## config.mk

```make
export PLATFORM = asap7
export DESIGN_NAME = lcd_text_ctrl
export DESIGN_NICKNAME = d
export VERILOG_FILES = /design/src/rtl/lcd_text_pkg.sv /design/src/rtl/lcd_bus_xfer.sv /design/src/rtl/lcd_text_ctrl.sv
export SDC_FILE = /design/constraint.sdc
export NUM_CORES = 1
export LEC_CHECK = 0
export BUFFER_PORTS_ARGS = -buffer_cell BUFx2_ASAP7_75t_R
export CAP_MARGIN = 30
export CELL_PAD_IN_SITES_DETAIL_PLACEMENT = 0
export CELL_PAD_IN_SITES_GLOBAL_PLACEMENT = 1
export CORE_MARGIN = 1
export CORE_UTILIZATION = 35
export CORNER = TC
export CTS_CLUSTER_DIAMETER = 25
export DETAILED_ROUTE_END_ITERATION = 10
export GPL_ROUTABILITY_DRIVEN = 0
export HOLD_SLACK_MARGIN = 15.0
export PLACE_DENSITY = 0.63
export SLEW_MARGIN = 20
export SYNTH_ARGS = -nofsm -noshare
export SYNTH_HDL_FRONTEND = slang
export SYNTH_SLANG_ARGS = --single-unit
export TNS_END_PERCENT = 20
```

## constraint.sdc

```tcl
# times in ps, capacitances in fF
create_clock -name clk -period 2250 [get_ports clk]
set_input_delay 450 -clock clk [delete_from_list [all_inputs] [get_ports clk]]
set_output_delay 450 -clock clk [all_outputs]
set_load 1 [all_outputs]
```

## src/rtl/lcd_text_pkg.sv

```systemverilog
// rtl/lcd_text_pkg.sv - shared constants, row addressing and state types for lcd_text_ctrl
package lcd_text_pkg;

    localparam logic [7:0] FUNC_SET  = 8'h38;
    localparam logic [7:0] DISP_ON   = 8'h0C;
    localparam logic [7:0] CLEAR     = 8'h01;
    localparam logic [7:0] ENTRY     = 8'h06;
    localparam logic [7:0] SET_DDRAM = 8'h80;

    typedef enum logic [1:0] {
        RST_WAIT,
        INIT,
        ADDR,
        CHAR
    } ctrl_state_t;

    typedef enum logic [2:0] {
        PH_IDLE,
        PH_SETUP,
        PH_EN,
        PH_HOLD,
        PH_WAIT
    } xfer_phase_t;

    // DDRAM start address of each panel row (rows 2/3 continue rows 0/1 on 4-line panels)
    function automatic logic [7:0] row_base(input logic [1:0] row);
        case (row)
            2'd0:    return 8'h00;
            2'd1:    return 8'h40;
            2'd2:    return 8'h14;
            default: return 8'h54;
        endcase
    endfunction

    function automatic logic [7:0] init_cmd(input logic [1:0] idx);
        case (idx)
            2'd0:    return FUNC_SET;
            2'd1:    return DISP_ON;
            2'd2:    return CLEAR;
            default: return ENTRY;
        endcase
    endfunction

endpackage

```

## src/rtl/lcd_bus_xfer.sv

```systemverilog
// rtl/lcd_bus_xfer.sv - one HD44780 bus transfer: setup, enable pulse, hold, then command wait
module lcd_bus_xfer
    import lcd_text_pkg::*;
#(
    parameter int CLK_DIV    = 4,
    parameter int CMD_WAIT   = 2000,
    parameter int CLEAR_WAIT = 80000
) (
    input  logic       clk,
    input  logic       rst,
    input  logic       start,
    input  logic       cmd_rs,
    input  logic [7:0] data,
    input  logic       long_wait,
    output logic       busy,
    output logic       done,
    output logic       done_next,
    output logic       en,
    output logic       rs,
    output logic [7:0] db
);

    localparam int MAX_WAIT = (CMD_WAIT > CLEAR_WAIT) ? CMD_WAIT : CLEAR_WAIT;
    localparam int MAX_CNT  = (MAX_WAIT > CLK_DIV) ? MAX_WAIT : CLK_DIV;
    localparam int CW       = $clog2(MAX_CNT + 1);

    xfer_phase_t   phase, phase_n;
    logic [CW-1:0] cnt, cnt_n;
    logic          long_q, long_n;
    logic          en_n, rs_n;
    logic [7:0]    db_n;
    logic          accept;

    assign busy = (phase != PH_IDLE);

    // A new start is taken in the last wait cycle so transfers run back to back.
    always_comb begin
        phase_n = phase;
        cnt_n   = cnt;
        long_n  = long_q;
        en_n    = en;
        rs_n    = rs;
        db_n    = db;
        accept  = start && ((phase == PH_IDLE) || done);
        if (accept) begin
            phase_n = PH_SETUP;
            cnt_n   = CW'(CLK_DIV - 1);
            long_n  = long_wait;
            en_n    = 1'b0;
            rs_n    = cmd_rs;
            db_n    = data;
        end else begin
            case (phase)
                PH_SETUP: begin
                    if (cnt == '0) begin
                        phase_n = PH_EN;
                        cnt_n   = CW'(CLK_DIV - 1);
                        en_n    = 1'b1;
                    end else begin
                        cnt_n = cnt - CW'(1);
                    end
                end
                PH_EN: begin
                    if (cnt == '0) begin
                        phase_n = PH_HOLD;
                        cnt_n   = CW'(CLK_DIV - 1);
                        en_n    = 1'b0;
                    end else begin
                        cnt_n = cnt - CW'(1);
                    end
                end
                PH_HOLD: begin
                    if (cnt == '0) begin
                        phase_n = PH_WAIT;
                        cnt_n   = long_q ? CW'(CLEAR_WAIT - 1) : CW'(CMD_WAIT - 1);
                        rs_n    = 1'b0;
                        db_n    = 8'h00;
                    end else begin
                        cnt_n = cnt - CW'(1);
                    end
                end
                PH_WAIT: begin
                    if (cnt == '0) begin
                        phase_n = PH_IDLE;
                    end else begin
                        cnt_n = cnt - CW'(1);
                    end
                end
                default: phase_n = PH_IDLE;
            endcase
        end
        done_next = (phase_n == PH_WAIT) && (cnt_n == '0);
    end

    always_ff @(posedge clk or posedge rst) begin
        if (rst) begin
            phase  <= PH_IDLE;
            cnt    <= '0;
            long_q <= 1'b0;
            en     <= 1'b0;
            rs     <= 1'b0;
            db     <= 8'h00;
            done   <= 1'b0;
        end else begin
            phase  <= phase_n;
            cnt    <= cnt_n;
            long_q <= long_n;
            en     <= en_n;
            rs     <= rs_n;
            db     <= db_n;
            done   <= done_next;
        end
    end

endmodule

```

## src/rtl/lcd_text_ctrl.sv

```systemverilog
// rtl/lcd_text_ctrl.sv - HD44780 8-bit text controller: init sequence then continuous buffer refresh
module lcd_text_ctrl
    import lcd_text_pkg::*;
#(
    parameter int COLS       = 16,
    parameter int ROWS       = 2,
    parameter int CLK_DIV    = 4,
    parameter int CMD_WAIT   = 2000,
    parameter int CLEAR_WAIT = 80000,
    parameter int INIT_WAIT  = 800000,
    localparam int DEPTH     = ROWS * COLS,
    localparam int AW        = (DEPTH > 1) ? $clog2(DEPTH) : 1
) (
    input  logic          clk,
    input  logic          rst,
    input  logic          wr_en,
    input  logic [AW-1:0] wr_addr,
    input  logic [7:0]    wr_data,
    output logic          init_done,
    output logic          frame_done,
    output logic          lcd_en,
    output logic          lcd_rs,
    output logic          lcd_rw,
    output logic [7:0]    lcd_db,
    output logic          lcd_rst
);

    localparam int RW  = (ROWS > 1) ? $clog2(ROWS) : 1;
    localparam int CLW = (COLS > 1) ? $clog2(COLS) : 1;
    localparam int IW  = $clog2(INIT_WAIT + 1);
    localparam logic [AW:0] DEPTH_W = (AW + 1)'(DEPTH);

    ctrl_state_t      state, state_n;
    logic [IW-1:0]    wait_cnt, wait_cnt_n;
    logic [1:0]       init_idx, init_idx_n;
    logic [RW-1:0]    row, row_n;
    logic [CLW-1:0]   col, col_n;
    logic             init_done_n, frame_done_n, lcd_rst_n;
    logic [7:0]       char_buf [DEPTH];
    logic [AW-1:0]    rd_addr;

    logic             xfer_start, xfer_rs, xfer_long, xfer_ready;
    logic [7:0]       xfer_data;
    logic             xfer_busy, xfer_done, xfer_done_next;

    assign lcd_rw = 1'b0;

    lcd_bus_xfer #(
        .CLK_DIV    (CLK_DIV),
        .CMD_WAIT   (CMD_WAIT),
        .CLEAR_WAIT (CLEAR_WAIT)
    ) u_xfer (
        .clk       (clk),
        .rst       (rst),
        .start     (xfer_start),
        .cmd_rs    (xfer_rs),
        .data      (xfer_data),
        .long_wait (xfer_long),
        .busy      (xfer_busy),
        .done      (xfer_done),
        .done_next (xfer_done_next),
        .en        (lcd_en),
        .rs        (lcd_rs),
        .db        (lcd_db)
    );

    // state/row/col always describe the transfer currently on the bus
    always_comb begin
        state_n     = state;
        wait_cnt_n  = wait_cnt;
        init_idx_n  = init_idx;
        row_n       = row;
        col_n       = col;
        init_done_n = init_done;
        lcd_rst_n   = lcd_rst;
        xfer_start  = 1'b0;
        xfer_rs     = 1'b0;
        xfer_data   = 8'h00;
        xfer_long   = 1'b0;
        xfer_ready  = xfer_done || !xfer_busy;
        rd_addr     = '0;
        case (state)
            RST_WAIT: begin
                if (wait_cnt == IW'(INIT_WAIT - 1)) begin
                    state_n    = INIT;
                    lcd_rst_n  = 1'b0;
                    init_idx_n = 2'd0;
                    xfer_start = 1'b1;
                    xfer_data  = init_cmd(2'd0);
                end else begin
                    wait_cnt_n = wait_cnt + IW'(1);
                end
            end
            INIT: begin
                if (xfer_ready) begin
                    xfer_start = 1'b1;
                    if (init_idx == 2'd3) begin
                        state_n     = ADDR;
                        row_n       = '0;
                        init_done_n = 1'b1;
                        xfer_data   = SET_DDRAM | row_base(2'd0);
                    end else begin
                        init_idx_n = init_idx + 2'd1;
                        xfer_data  = init_cmd(init_idx_n);
                        xfer_long  = (xfer_data == CLEAR);
                    end
                end
            end
            ADDR: begin
                if (xfer_ready) begin
                    state_n    = CHAR;
                    col_n      = '0;
                    xfer_start = 1'b1;
                    xfer_rs    = 1'b1;
                end
            end
            CHAR: begin
                if (xfer_ready) begin
                    xfer_start = 1'b1;
                    if (col == CLW'(COLS - 1)) begin
                        col_n     = '0;
                        row_n     = (row == RW'(ROWS - 1)) ? '0 : row + RW'(1);
                        state_n   = ADDR;
                        xfer_data = SET_DDRAM | row_base(2'(row_n));
                    end else begin
                        col_n   = col + CLW'(1);
                        xfer_rs = 1'b1;
                    end
                end
            end
            default: state_n = RST_WAIT;
        endcase
        if (xfer_rs) begin
            rd_addr   = AW'(int'(row_n) * COLS + int'(col_n));
            xfer_data = char_buf[rd_addr];
        end
    end

    assign frame_done_n = xfer_done_next && (state == CHAR)
                          && (row == RW'(ROWS - 1)) && (col == CLW'(COLS - 1));

    always_ff @(posedge clk or posedge rst) begin
        if (rst) begin
            state      <= RST_WAIT;
            wait_cnt   <= '0;
            init_idx   <= 2'd0;
            row        <= '0;
            col        <= '0;
            init_done  <= 1'b0;
            frame_done <= 1'b0;
            lcd_rst    <= 1'b1;
        end else begin
            state      <= state_n;
            wait_cnt   <= wait_cnt_n;
            init_idx   <= init_idx_n;
            row        <= row_n;
            col        <= col_n;
            init_done  <= init_done_n;
            frame_done <= frame_done_n;
            lcd_rst    <= lcd_rst_n;
        end
    end

    // Same-cycle write and latch of one entry: the latch sees the pre-write value.
    always_ff @(posedge clk or posedge rst) begin
        if (rst) begin
            for (int i = 0; i < DEPTH; i++) begin
                char_buf[i] <= 8'h20;
            end
        end else if (wr_en && ({1'b0, wr_addr} < DEPTH_W)) begin
            char_buf[wr_addr] <= wr_data;
        end
    end

endmodule
```

# Word-level counts from Yosys, hierarchy flattened
# Cells that the tools add are included.
dict set report op_classes {
  n_addsub 6
  n_lt_le_gt_ge 3
  n_eq_ne 23
  n_mux 69
  bitwise 4
  n_reduce_logical 28
}
# cell n
set op_table {}
lappend op_table {{$bwmux 256} 1}
lappend op_table {{$mux 8} 14}
lappend op_table {{$mux 17} 5}
lappend op_table {{$pmux 17 s3} 1}
lappend op_table {{$bmux 8 s5} 1}
lappend op_table {{$demux 8 s5} 1}
lappend op_table {{$logic_not 17->1} 2}
lappend op_table {{$pmux 8 s3} 1}
lappend op_table {{$add 20x1->20 const B} 1}
lappend op_table {{$eq 20x20->1 const B} 1}
lappend op_table {{$mux 2} 9}
lappend op_table {{$pmux 6 s3} 1}
lappend op_table {{$mux 1} 17}
lappend op_table {{$sub 17x1->17 const B} 1}
lappend op_table {{$mux 3} 5}
lappend op_table {{$ne 2x2->1 const B} 7}
lappend op_table {{$pmux 7 s2} 1}
lappend op_table {{$ge 6x6->1 const B} 2}
lappend op_table {{$mux 4} 3}
lappend op_table {{$not 5->6} 2}
lappend op_table {{$pmux 3 s4} 1}
lappend op_table {{$eq 2x2->1 const B} 4}
lappend op_table {{$eq 8x1->1 const B} 1}
lappend op_table {{$pmux 1 s2} 4}
lappend op_table {{29 further kinds} 47}
dict set report word_totals {
  ff_bits 320
  inputBits 16
  out_inout_bits 14
}

# Longest topological paths before layout
# Gate-level depths: netlist of the first run.
dict set report depth {
  ltp_word 12
  depth_mapped 14
  mapped_depth_nobuf 9
}

# Hierarchy
# Synthesis of the first run repeated with hierarchy kept, for this count alone.
dict set report unflattened {
  cells_unflattened 1761
  hier_area_um2 259.276
}
# mod n_inst cells_each area_per_inst_um2 seq_area_each_um2
set by_module_without_submodules {}
lappend by_module_without_submodules {lcd_text_ctrl 1 1535 228.542 109.175}
lappend by_module_without_submodules {lcd_bus_xfer 1 226 30.735 12.131}

# Least setup slack after synthesis of the first run
# Ideal clock, no wire load.
dict set report synth_timing {
  path_kind {input to register}
  from {input wr_addr[0]}
  to {register char_buf[232] in the netlist's numbering}
  arrival_ps 669.6
  slack_ps 1561.5
  cell_stages 9
  path_cell_list {INVx1 AND3x1 BUFx2 INVx1 OR4x1 BUFx2 BUFx2 NAND2x1 OA21x2}
}
dict set report synth_via {
  elab_chain_cells 6
  word_cells_on_any_way 7
  classes_between {order compare: 2; mux: 3; bitwise: 1; reduce/logical: 1}
}
# element line_no
set synth_rtl {}
lappend synth_rtl {{start, declared} lcd_text_ctrl.sv:17} ;# input logic [AW-1:0] wr_addr,
lappend synth_rtl {{$not 5->6 (implied by the code) (*)} lcd_text_ctrl.sv:171} ;# char_buf[wr_addr] <= wr_data;
lappend synth_rtl {{$ge 6x6->1 (implied by the code) or $lt 6x1->1 (tied branches)} lcd_text_ctrl.sv:171}
lappend synth_rtl {{$logic_and 1x1->1 (implied by the code)} lcd_text_ctrl.sv:171}
lappend synth_rtl {{$mux 8 (implied by the code)} lcd_text_ctrl.sv:171}
lappend synth_rtl {{$demux 8 s5 (*)} lcd_text_ctrl.sv:171}
lappend synth_rtl {{$bwmux 256 (*)} lcd_text_ctrl.sv:171}
lappend synth_rtl {{end signal, assigned by index} lcd_text_ctrl.sv:171}
lappend synth_rtl {{end, declared} lcd_text_ctrl.sv:39} ;# logic [7:0] char_buf [DEPTH];
# Every way passes the cells marked *; elsewhere a longest branch is shown, timed or not.
# A chain may end at the register's enable or synchronous reset.

# Worst setup path in the final report of the first run
dict set report layout_timing {
  from {register col[0]}
  to {register u_xfer.db[4]}
}
dict set report layout_via {
  elab_chain_cells 11
  word_cells_on_any_way 22
  classes_between {add/sub: 2; eq/ne: 1; mux: 18; bitwise: 1}
}
# element line_no
set layout_rtl {}
lappend layout_rtl {{start, declared} lcd_text_ctrl.sv:37} ;# logic [CLW-1:0] col, col_n;
lappend layout_rtl {{start signal, assigned} lcd_text_ctrl.sv:157} ;# col <= col_n;
lappend layout_rtl {{$add 4x1->4 or $eq 4x4->1 (tied branches)} {lcd_text_ctrl.sv:126, lcd_text_ctrl.sv:120}}
lappend layout_rtl {{$mux 4 or $mux 1 (tied branches)} lcd_text_ctrl.sv:120} ;# if (col == CLW'(COLS - 1)) begin
lappend layout_rtl {{$mux 4 or $mux 1 (tied branches)} lcd_text_ctrl.sv:118} ;# if (xfer_ready) begin
lappend layout_rtl {{$pmux 4 s2 or $pmux 1 s2 (tied branches)} lcd_text_ctrl.sv:82} ;# case (state)
lappend layout_rtl {{$add 5x4->5} lcd_text_ctrl.sv:134} ;# rd_addr = AW'(int'(row_n) * COLS + int'(col_n));
lappend layout_rtl {{$not 5->6 (implied by the code)} lcd_text_ctrl.sv:135} ;# xfer_data = char_buf[rd_addr];
lappend layout_rtl {{$bmux 8 s5} lcd_text_ctrl.sv:135}
lappend layout_rtl {{$mux 8 (implied by the code) (2 in series)} lcd_text_ctrl.sv:135}
lappend layout_rtl {{$mux 8 (*)} lcd_text_ctrl.sv:133} ;# if (xfer_rs) begin
lappend layout_rtl {{$mux 8 (*)} lcd_bus_xfer.sv:45} ;# if (accept) begin
lappend layout_rtl {{end signal, assigned} lcd_bus_xfer.sv:110} ;# db <= db_n;
lappend layout_rtl {{end, declared} lcd_bus_xfer.sv:20} ;# output logic [7:0] db
# Every way passes the cells marked *; elsewhere a longest branch is shown, timed or not. The select of a mux whose other input is x is not followed.

==> qor.yml, run 1 <==
drt:
  dr.pass1.iters: 4
  vias: 18570
  post_drt_wl_per_cell_um: 2.966
  wl_mm: 6.791
  drc: 0
  ant_nets: 0
  drt_iter0_drc: 564
  viasPerCell: 8.110
cts:
  h-tree-depth: 1
  clockBufferDepth: 3
  postCtsHoldBufs: 0
  cts_root_buf: "BUFx8"
  post-cts-setup-buffers: 0
  numCtsBuffers: 21
  clkTransAtPathRegs_ps: 16
  ctsResizeCount: 0
  clkLatencyLatePin_ps: 94
  clock-sinks: 320
  cts_tree: "done"
placed_design:
  dp.cells: 2253
  dp_hpwl_mm: 4.108
  io_buffers: 28
synthesis:
  postSynthAreaPerCell_um2: 0.1452
  ys_types: 41
  synth_most_common_cell: "DFFASRHQNx1"
  ys_ff_latch: 320
  synthArstFlopShare_pct: 100.0
  ys_top_cells_by_count: "DFFASRHQNx1 (320), OA21x2 (274), NAND2x1 (269)"
  yosysWarnings: 1
  synth_top_cell_area_share_pct: 46.40
  yosysTopAreaCell: "DFFASRHQNx1"
  synth_area_leaders: "DFFASRHQNx1 (46%), OA21x2 (11%), NAND2x1 (9.0%), AO21x1 (4.6%), BUFx2 (4.4%)"
  synth_ff_type: "DFFASRHQNx1"
  netlist_area_um2: 261.4
  ys_seq_area_share_pct: 46.40
  synthCells: 1801
run:
  maxCapViolations: 0
power:
  ir_worst_vdd_mv: 0.6269
  power.density_nw_per_um2: 1542
  power_uw: 437.4
  p_leak_nw: 200.9
worst_setup_path:
  r2r_slack_ps: 1505
  crit_fanout: 105
  start_kind: "flip-flop"
  critPathKind: "flip-flop to flip-flop"
  required_ps: 2321
  endpoint_kind: "flip-flop"
  arrival_ps: 816
timing:
  hold_ws_ps: 56.32
  max_freq_mhz: 1343
  slew_viol_final: 0
  fin_crit_ps: 744.9
  setup_violations: 0
  worst_slew_pin_slew_ps: 223.2
  post-route-period-util_pct: 33.10
  fin_tns_setup_ps: 0
  hold_viol: 0
  rsz0062_at_grt: "no"
  max_slew_margin_pct: 30.26
  fin_skew_ps: 9.716
die:
  ios: 30
  dieArea_um2: 860.2
  dieHeight_um: 29.33
  rows: 100
  chipWidth_um: 29.33
  core_um2: 736.3
  start_util_pct: 35.50
status:
  status: "completed"
cells_and_area:
  fillers: 3617
  final_layout_size_suffix_gt1_share_pct: 28.40
  fin_cells: 2290
  fin_util_pct: 38.52
  syn2layout_area_growth_pct: 8.483
  nets: 2042
  diodes: 0
global_routing:
  grt_max_degree: 106
  grt_util_all_layers_pct: 9.272
  grt_pass1_wl_mm: 10.03
  grt_pass1_vias: 15910
  grt_remaining_overflow: 0
min_path:
  holdCritPathClass: "flip-flop to flip-flop"
-- report_power, final --
group | leakage (nW) | switching [mW] | internal, mW
Sequential | 57.9 | 0.0163 | 0.180
Clock | 12.7 | 0.0636 | 0.0743
Combinational | 130 | 0.0433 | 0.0601
Total | 201 | 0.123 | 0.314
-- cell usage in the layout (no fill, tap or decap), drive strengths merged, types with 37 or more instances in the layout --
cell	netlist	final
OA21	274	274
TIEHI	1	320
NAND2	269	269
DFFASRHQN	320	320
AND2	58	58
AO21	139	139
OR3	37	37
OA211	90	90
INV	164	169
AO221	68	68
BUF	163	77
-- worst paths after layout --
path / start / end / depth (start not counted)
setup / recovery: col[0] / u_xfer.db[4] / 10
setup reg to reg: col[0] / u_xfer.db[4] / 10
hold reg to reg: lcd_rst / lcd_rst / 1
max in group asynchronous: rst / char_buf[253] / 3
hold / removal: lcd_rst / lcd_rst / 1
min in group asynchronous: rst / wait_cnt[16] / 2
-- layer usage --
| metal | global-route usage [%] | vias to the layer above | routed length, um |
|---|---|---|---|
| M1 | - | 6372 | - |
| M2 | 23.82 | 11090 | 2836 |
| M7 | 0 | - | 0 |
| M3 | 18.54 | 1027 | 3277 |
| M4 | 1.811 | 85 | 556 |
| M6 | 0 | 0 | 1 |
| M5 | 1.141 | 2 | 119 |
-- state kept, by name, summed over array words and instances, names as in the netlist, 2 cells and up --
register and count:
col 4, wait_cnt 20, init_idx 2, u_xfer.phase 3, u_xfer.db 8, state 2, u_xfer.cnt 17, char_buf 256
-- metrics by stage --
step	cell area, um2	worst slack, ps
2_1_floorplan	275.4	531.3
3_3_place_gp	274.0	1499
3_5_place_dp	274.8	1496
4_1_cts	283.2	1518
5_1_grt	283.6	1489
6_report	283.6	1505
-- worst max-delay path, stage by stage, from the launching register on --
cell and delay, ps:
DFFASRHQNx1 135, INVx1 34, AND2x2 82, AOI22x1 40, BUFx6f 74, INVx2 124
AO221x1 63, AO33x2 49, AO221x1 35, AOI211x1 21, AO221x1 30
-- kinds of logic after synthesis --
family          count (synthesis)  share of synthesized area (%)
compound gates                663                          28.68
xor+xnor                       20                          1.227
buf+inv                       327                          7.401
flops                         320                          46.40
other cells                     2                        0.03346
simple gates                  469                          16.25
-- cell type report --
cell class / count / area [um2] / share of cell area [%]
clock buffers: 31 / 7.932 / 2.797
flip-flops and latches: 320 / 121.3 / 42.77
multi-input cells: 1152 / 120.7 / 42.55
tie cells: 321 / 14.04 / 4.951
clock inverters: 5 / 0.4666 / 0.1645
well taps: 251 / 7.319 / 2.581
repair buffers: 46 / 4.607 / 1.625
inverters: 164 / 7.246 / 2.555
Note: power is estimated with default switching activity, not from simulation.
==> run 2, diff against run 1 <==
--- a/config.mk
+++ b/config.mk
@@ -16,7 +16,7 @@
 export DETAILED_ROUTE_END_ITERATION = 10
 export GPL_ROUTABILITY_DRIVEN = 0
 export HOLD_SLACK_MARGIN = 15.0
-export PLACE_DENSITY = 0.63
+export PLACE_DENSITY = 0.65
 export SLEW_MARGIN = 20
 export SYNTH_ARGS = -nofsm -noshare
 export SYNTH_HDL_FRONTEND = slang
==> constraint.sdc (replaced) <==
# times in ps, capacitances in fF
create_clock -name clk -period 650 [get_ports clk]
set_input_delay 130 -clock clk [delete_from_list [all_inputs] [get_ports clk]]
set_output_delay 130 -clock clk [all_outputs]
set_load 1 [all_outputs]
==> run 2 against run 1 <==
Net effect: utilization about the same; final cell count up 0.17%; via count up 0.71%; sequential share of layout area about the same; flip-flop and latch count unchanged.
==> qor.yml, run 2 (synthesis results as in run 1) <==
cells_and_area:
  nets: 2045  # +0.15%
  fin_cells: 2294  # +0.17%
  largest_reg_flops: 256  # unchanged
  largest_register: "char_buf"
  final_layout_size_suffix_gt1_share_pct: 28.54  # +0.14 points
  final_cell_mix: "DFFASRHQNx1 (320), TIEHIx1 (320), OA21x2 (274)"
  multiInputGateArea_um2: 120.7  # unchanged
  diodes: 0  # unchanged
  syn2layout_area_growth_pct: 8.455  # about the same
  top_regs: "char_buf: 256 flops, wait_cnt: 20 flops, u_xfer.cnt: 17 flops"
  fillers: 3560  # -1.6%
  regArea_um2: 121.3  # unchanged
status:
  status: "completed"
die:
  ios: 30  # unchanged
  dieHeight_um: 29.33  # unchanged
  start_util_pct: 35.50  # unchanged
  core_um2: 736.3  # unchanged
  rows: 100  # unchanged
  dieArea_um2: 860.2  # unchanged
  chipWidth_um: 29.33  # unchanged
drt:
  post_drt_wl_per_cell_um: 3.040  # +2.5%
  vias: 18700  # +0.71%
  ant_nets: 0  # unchanged
  viasPerCell: 8.153  # +0.53%
  wl_m2_mm: 2.795  # -1.4%
  drt_iter0_drc: 450  # -20%
  drc: 0  # unchanged
  dr.pass1.iters: 4  # unchanged
  wl_m4_um: 627  # +13%
  wl_mm: 6.973  # +2.7%
  wl_m3_mm: 3.462  # +5.6%
placed_design:
  dp.cells: 2258  # +0.22%
  post-place-ws_ps: 120.3  # -1376 ps
  dp_hpwl_mm: 4.366  # +6.3%
  io_buffers: 28  # unchanged
worst_setup_path:
  crit_fanout: 104  # -0.95%
  start_kind: "flip-flop"
  arrival_ps: 618  # -198 ps
  required_ps: 720  # -1601 ps
  endpoint_kind: "flip-flop"
  critPathKind: "flip-flop to flip-flop"
cts:
  h-tree-depth: 1  # unchanged
  ctsResizeCount: 0  # unchanged
  clockBufferDepth: 3  # unchanged
  cts_tree: "done"
  postCtsHoldBufs: 0  # unchanged
  clkLatencyLatePin_ps: 94  # about the same
  cts_root_buf: "BUFx8"
  post-cts-setup-buffers: 0  # unchanged
  numCtsBuffers: 20  # -4.8%
  clkTransAtPathRegs_ps: 19  # +4 ps
  clock-sinks: 320  # unchanged
timing:
  worst_slew_pin_slew_ps: 251.1  # +27.87 ps
  finalWorstSetupSlack_ps: 101.6  # -1404 ps
  post-route-period-util_pct: 84.36  # +51 points
  max_slew_margin_pct: 21.55  # -8.7 points
  setup_violations: 0  # unchanged
  fin_skew_ps: 10.99  # +1.270 ps
  rsz0062_at_grt: "no"
  fin_tns_setup_ps: 0  # unchanged
  max_freq_mhz: 1824  # +36%
  slew_viol_final: 0  # unchanged
  hold_viol: 0  # unchanged
  fin_crit_ps: 548.4  # -196.5 ps
global_routing:
  grt_remaining_overflow: 0  # unchanged
  grt_pass1_vias: 15950  # +0.25%
  grt_pass1_wl_mm: 10.19  # +1.6%
  grt_util_all_layers_pct: 9.463  # +0.19 points
  grt_max_degree: 105  # -0.94%
power:
  power_frac_seq_pct: 44.7  # about the same
  p_comb_share_pct: 23.8  # about the same
  power_mw: 1.518  # +250%
  p_sw_share_pct: 28.14  # about the same
  power.density_nw_per_um2: 5353  # +250%
  internal-power_mw: 1.091  # +250%
  clock_power_share_pct: 31.4  # about the same
  p_switching_uw: 427.0  # +250%
  p_leak_nw: 201.3  # +0.20%
  ir_worst_vdd_mv: 2.775  # +340%
run:
  maxCapViolations: 0  # unchanged
min_path:
  holdCritPathClass: "flip-flop to flip-flop"
[run 2: changes by cell type in the layout (fill, tap and decap cells not counted), sizes merged]
cell | before | now
BUF | 77 | 84
INV | 169 | 166
[run 2: worst max-delay path, stage by stage, from the launching register on]
cell and delay (ps):
DFFASRHQNx1 103, NAND3x2 55, AO221x1 47, AOI22x1 21
BUFx6f 41, AO221x1 66, AO33x2 49, OA21x2 28
AOI211x1 14, AO221x1 27
[run 2: final cells by class]
| cell class | count | area share (%) |
|---|---|---|
| repair buffers | 50 | 1.563 |
| flip-flops and latches | 320 | 42.79 |
| multi-input cells | 1152 | 42.56 |
| clock inverters | 2 | 0.06685 |
| well taps | 251 | 2.582 |
| tie cells | 321 | 4.952 |
| clock buffers | 34 | 2.895 |
| inverters | 164 | 2.592 |
[run 2: metrics by stage]
step	utilization, %	cell area, um2	hold WS (ps)
2_1_floorplan	-	275.4	53.56
3_3_place_gp	37.37	275.1	57.47
3_5_place_dp	37.37	275.1	56.45
4_1_cts	38.51	283.5	56.02
5_1_grt	38.51	283.5	58.76
6_report	38.51	283.5	55.12
[run 2: path summary, 6_finish.rpt]
check	start	to	slack [ps]	cells past startpoint
setup reg to reg	u_xfer.phase[2]	u_xfer.db[4]	102	9
setup / recovery	u_xfer.phase[2]	u_xfer.db[4]	102	9
max in group asynchronous	rst	char_buf[101]	403	3
min in group asynchronous	rst	char_buf[17]	66	2
hold / removal	lcd_rst	lcd_rst	55	1
hold reg to reg	lcd_rst	lcd_rst	55	1
[run 2: power by group through the flow]
stage	clock network [mW]	logic (mW)	registers [mW]
finish	0.477	0.362	0.679
global route	0.499	0.379	0.684
CTS	0.482	0.361	0.680
detailed placement	0	0.359	0.690
global placement	0	0.357	0.690
floorplan	0	0.321	0.685
[run 2: metal layers]
metal	up-vias	share of wire (%)	track usage (%)
M1	6379	-	-
M2	11080	40	23.87
M3	1179	50	19.52
M4	60	9.0	1.802
M5	0	1.3	0.8917
M6	0	0	0
M7	-	0	0
==> run 3, diff against run 2 <==
--- a/config.mk
+++ b/config.mk
@@ -5,6 +5,7 @@
 export SDC_FILE = /design/constraint.sdc
 export NUM_CORES = 1
 export LEC_CHECK = 0
+export ABC_AREA = 1
 export BUFFER_PORTS_ARGS = -buffer_cell BUFx2_ASAP7_75t_R
 export CAP_MARGIN = 30
 export CELL_PAD_IN_SITES_DETAIL_PLACEMENT = 0
==> constraint.sdc (replaced) <==
# times in ps, capacitances in fF
create_clock -name clk -period 470 [get_ports clk]
set_input_delay 94 -clock clk [delete_from_list [all_inputs] [get_ports clk]]
set_output_delay 94 -clock clk [all_outputs]
set_load 1 [all_outputs]
==> run 3 against run 2 <==
Net effect: synthesized cell count grew 6.8%; final cell count grew 8.9%; maximum frequency grew 22%; non-clock buffer count rose by 34; area after synthesis grew 4.3%; via count is 3.0% lower; highest routed layer unchanged; combinational power is 14% higher; clock-buffer cell count down 2; critical path depth is 4 higher; sequential share of layout area is 2.5 points lower; first-iteration DRC count down 21%; die area up 4.0%.
==> qor.yml, run 3 <==
drt:
  wl_mm: 6.442  # -7.6%
  drt_iter0_drc: 355  # -21%
  drc: 0  # unchanged
  wl_m3_mm: 3.149  # -9.0%
  dr.pass1.iters: 5  # +1
  wl_m4_um: 448  # -29%
  ant_nets: 0  # unchanged
  dr.max_layer_used: "M5"
  wl_m2_mm: 2.760  # -1.3%
  vias: 18140  # -3.0%
  viasPerCell: 7.261  # -11%
  post_drt_wl_per_cell_um: 2.579  # -15%
synthesis:
  netlist_area_um2: 272.7  # +4.3%
  synthArstFlopShare_pct: 100.0  # unchanged
  synth_xor_area_share_pct: 1.235  # +0.0079 points
  synth_top_cell_area_share_pct: 44.48  # -1.9 points
  postSynthAreaPerCell_um2: 0.1418  # -2.3%
  synthCells: 1923  # +6.8%
  synth_ff_type: "DFFASRHQNx1"
  synth_comb_area_leader: "simple AND/OR/NAND/NOR gates"
  synth-compound-area-share_pct: 24.00  # -4.7 points
  yosysTopAreaCell: "DFFASRHQNx1"
  ys_ff_latch: 320  # unchanged
  synth_most_common_cell: "DFFASRHQNx1"
  ys_types: 39  # -4.9%
  synth-simple-area-share_pct: 24.56  # +8.3 points
  yosysWarnings: 1  # unchanged
  ys_seq_area_share_pct: 44.48  # -1.9 points
  ys_top_cells_by_count: "DFFASRHQNx1 (320), NAND2x1 (313), NOR2x1 (283)"
  synth_area_leaders: "DFFASRHQNx1 (44%), NAND2x1 (10%), NOR2x1 (9.1%), OA21x2 (8.3%), OAI21x1 (7.4%)"
  synthAdderAreaFrac_pct: 0  # unchanged
die:
  dieHeight_um: 29.91  # +2.0%
  rows: 103  # +3.0%
  ios: 30  # unchanged
  core_um2: 774.9  # +5.2%
  dieArea_um2: 894.8  # +4.0%
  start_util_pct: 35.20  # -0.31 points
  chipWidth_um: 29.91  # +2.0%
timing:
  fin_crit_ps: 450.6  # -97.77 ps
  max_slew_margin_pct: 30.48  # +8.9 points
  worst_slew_pin_slew_ps: 222.5  # -28.60 ps
  fin_tns_setup_ps: 0  # unchanged
  slew_viol_final: 0  # unchanged
  setup_violations: 0  # unchanged
  hold_viol: 0  # unchanged
  max_freq_mhz: 2219  # +22%
  hold_ws_ps: 26.00  # -29.12 ps
  rsz0062_at_grt: "no"
  fin_skew_ps: 10.46  # -0.5223 ps
  post-route-period-util_pct: 95.87  # +12 points
cells_and_area:
  diodes: 0  # unchanged
  regArea_um2: 121.3  # unchanged
  fillers: 3793  # +6.5%
  multiInputGateArea_um2: 135.9  # +13%
  top_regs: "char_buf: 256 flops, wait_cnt: 20 flops, u_xfer.cnt: 17 flops"
  nets: 2243  # +9.7%
  largest_reg_flops: 256  # unchanged
  final_layout_size_suffix_gt1_share_pct: 17.90  # -11 points
  fin_util_pct: 38.86  # +0.35 points
  syn2layout_area_growth_pct: 10.41
  fin_cells: 2498  # +8.9%
  final_cell_mix: "DFFASRHQNx1 (320), TIEHIx1 (320), NAND2x1 (312)"
  largest_register: "char_buf"
worst_setup_path:
  critPathKind: "flip-flop to flip-flop"
  cp_common_cell: "AOI21x1"
  cp_slowest_cell: "DFFASRHQNx1"
  path_buf_inv: 2  # +1
  cp_top_family: "simple AND/OR/NAND/NOR gates"
  required_ps: 539  # -181 ps
  crit_fanout: 34  # -67%
  start_kind: "flip-flop"
  endpoint_kind: "flip-flop"
  crit_path_cell_trace: "NAND3x1 > NAND2x2 > AOI21x1 > NOR2x1 > BUFx6f > BUFx10 > NOR2x1 > OAI21x1 > NAND3x1 > AOI21x1 > AOI21x1 > AOI21x1 > OAI21x1"
  cpPeakStageDelay_ps: 80  # -23 ps
  crit_start: "u_xfer.phase[0]"
  arrival_ps: 519  # -99 ps
  rr_startpoint: "u_xfer.phase[0]"
placed_design:
  dp.cells: 2461  # +9.0%
  dp_hpwl_mm: 4.429  # +1.4%
  io_buffers: 28  # unchanged
cts:
  clock-sinks: 320  # unchanged
  numCtsBuffers: 21  # +5.0%
  clockBufferDepth: 3  # unchanged
  clkTransAtPathRegs_ps: 19  # about the same
  cts_root_buf: "BUFx8"
  cts_tree: "done"
  clkLatencyLatePin_ps: 96  # +2 ps
  post-cts-setup-buffers: 0  # unchanged
  h-tree-depth: 1  # unchanged
global_routing:
  grt_pass1_wl_mm: 9.737  # -4.4%
  grt_max_degree: 104  # -0.95%
  grt_util_all_layers_pct: 8.645  # -0.82 points
  grt_remaining_overflow: 0  # unchanged
  grt_pass1_vias: 15890  # -0.38%
power:
  ir_worst_vdd_mv: 3.349  # +21%
  power.density_nw_per_um2: 6605  # +23%
  p_leak_nw: 226.1  # +12%
status:
  status: "completed"
min_path:
  holdCritPathClass: "input pin to asynchronous set/reset pin"
run:
  maxCapViolations: 0  # unchanged
run 3: changes by cell type in the layout (fill, tap and decap cells not counted), moves of 46 or more:
cell	change
AO21x1	-74
AND2x2	-46
OAI21x1	+162
NOR2x1	+266
AO221x1	-68
OA21x2	-51
OA211x2	-89
AOI21x1	+113
run 3: worst register-to-register path, delay by kind of cell, from the launching register on:
kind	cells	stage delay, ps
AO/OA/AOI/OAI	6	100
buffers and inverters	2	64
AND/OR/NAND/NOR	5	181
flip-flops	1	80
run 3: routing by layer:
metal / GRT usage (%) / vias to the layer above
M1: - / 6539
M2: 22.64 / 10720
M3: 17.27 / 817
M4: 1.259 / 61
M5: 1.010 / 0
M6: 0 / 0
M7: 0 / -
run 3: power breakdown:
group	switching [mW]	internal [mW]	total, mW
combinational	0.196	0.215	0.411
clock	0.302	0.335	0.637
sequential	0.101	0.840	0.941
total	0.599	1.39	1.99
run 3: path summary, 6_finish.rpt:
kind | slack [ps] | cells past startpoint | to
worst max-delay path | 19 | 13 | u_xfer.db[5]
worst max register to register | 19 | 13 | u_xfer.db[5]
max in group asynchronous | 226 | 4 | char_buf[157]
worst min register to register | 57 | 1 | init_done
min in group clk | 57 | 1 | init_done
worst min-delay path | 26 | 3 | char_buf[35]
run 3: logic make-up (layout without fill, tap and decap cells):
family                 after synthesis  after routing
AND/OR/NAND/NOR                    725            725
AO/OA/AOI/OAI                      602            602
other                                2            321
XOR/XNOR                            21             21
buffers and inverters              253            251
flip-flops                         320            320
run 3: repair_timing:
action                                  4_1_cts  5_1_grt
hold buffers                                  0        1
hold endpoints to repair                      0        2
resized for setup                             0        2
endpoints found under the setup margin        0        7
run 3: cell type report:
| class | count | share of cell area, % |
|---|---|---|
| Tap cell | 258 | 2.498 |
| Inverter | 131 | 1.985 |
| Clock inverter | 4 | 0.2276 |
| Sequential cell | 320 | 40.28 |
| Timing Repair Buffer | 84 | 2.711 |
| Tie cell | 321 | 4.663 |
| Multi-Input combinational cell | 1348 | 45.13 |
| Clock buffer | 32 | 2.503 |
run 3: through the flow:
| stage | setup slack, ps | instance area [um2] | power [mW] |
|---|---|---|---|
| floorplan | 54.21 | 286.7 | 1.314 |
| global placement | 28.21 | 292.8 | 1.364 |
| detailed placement | 21.44 | 292.8 | 1.365 |
| CTS | 17.96 | 301.0 | 2.001 |
| global route | 5.547 | 301.1 | 2.051 |
| finish | 19.41 | 301.1 | 1.989 |
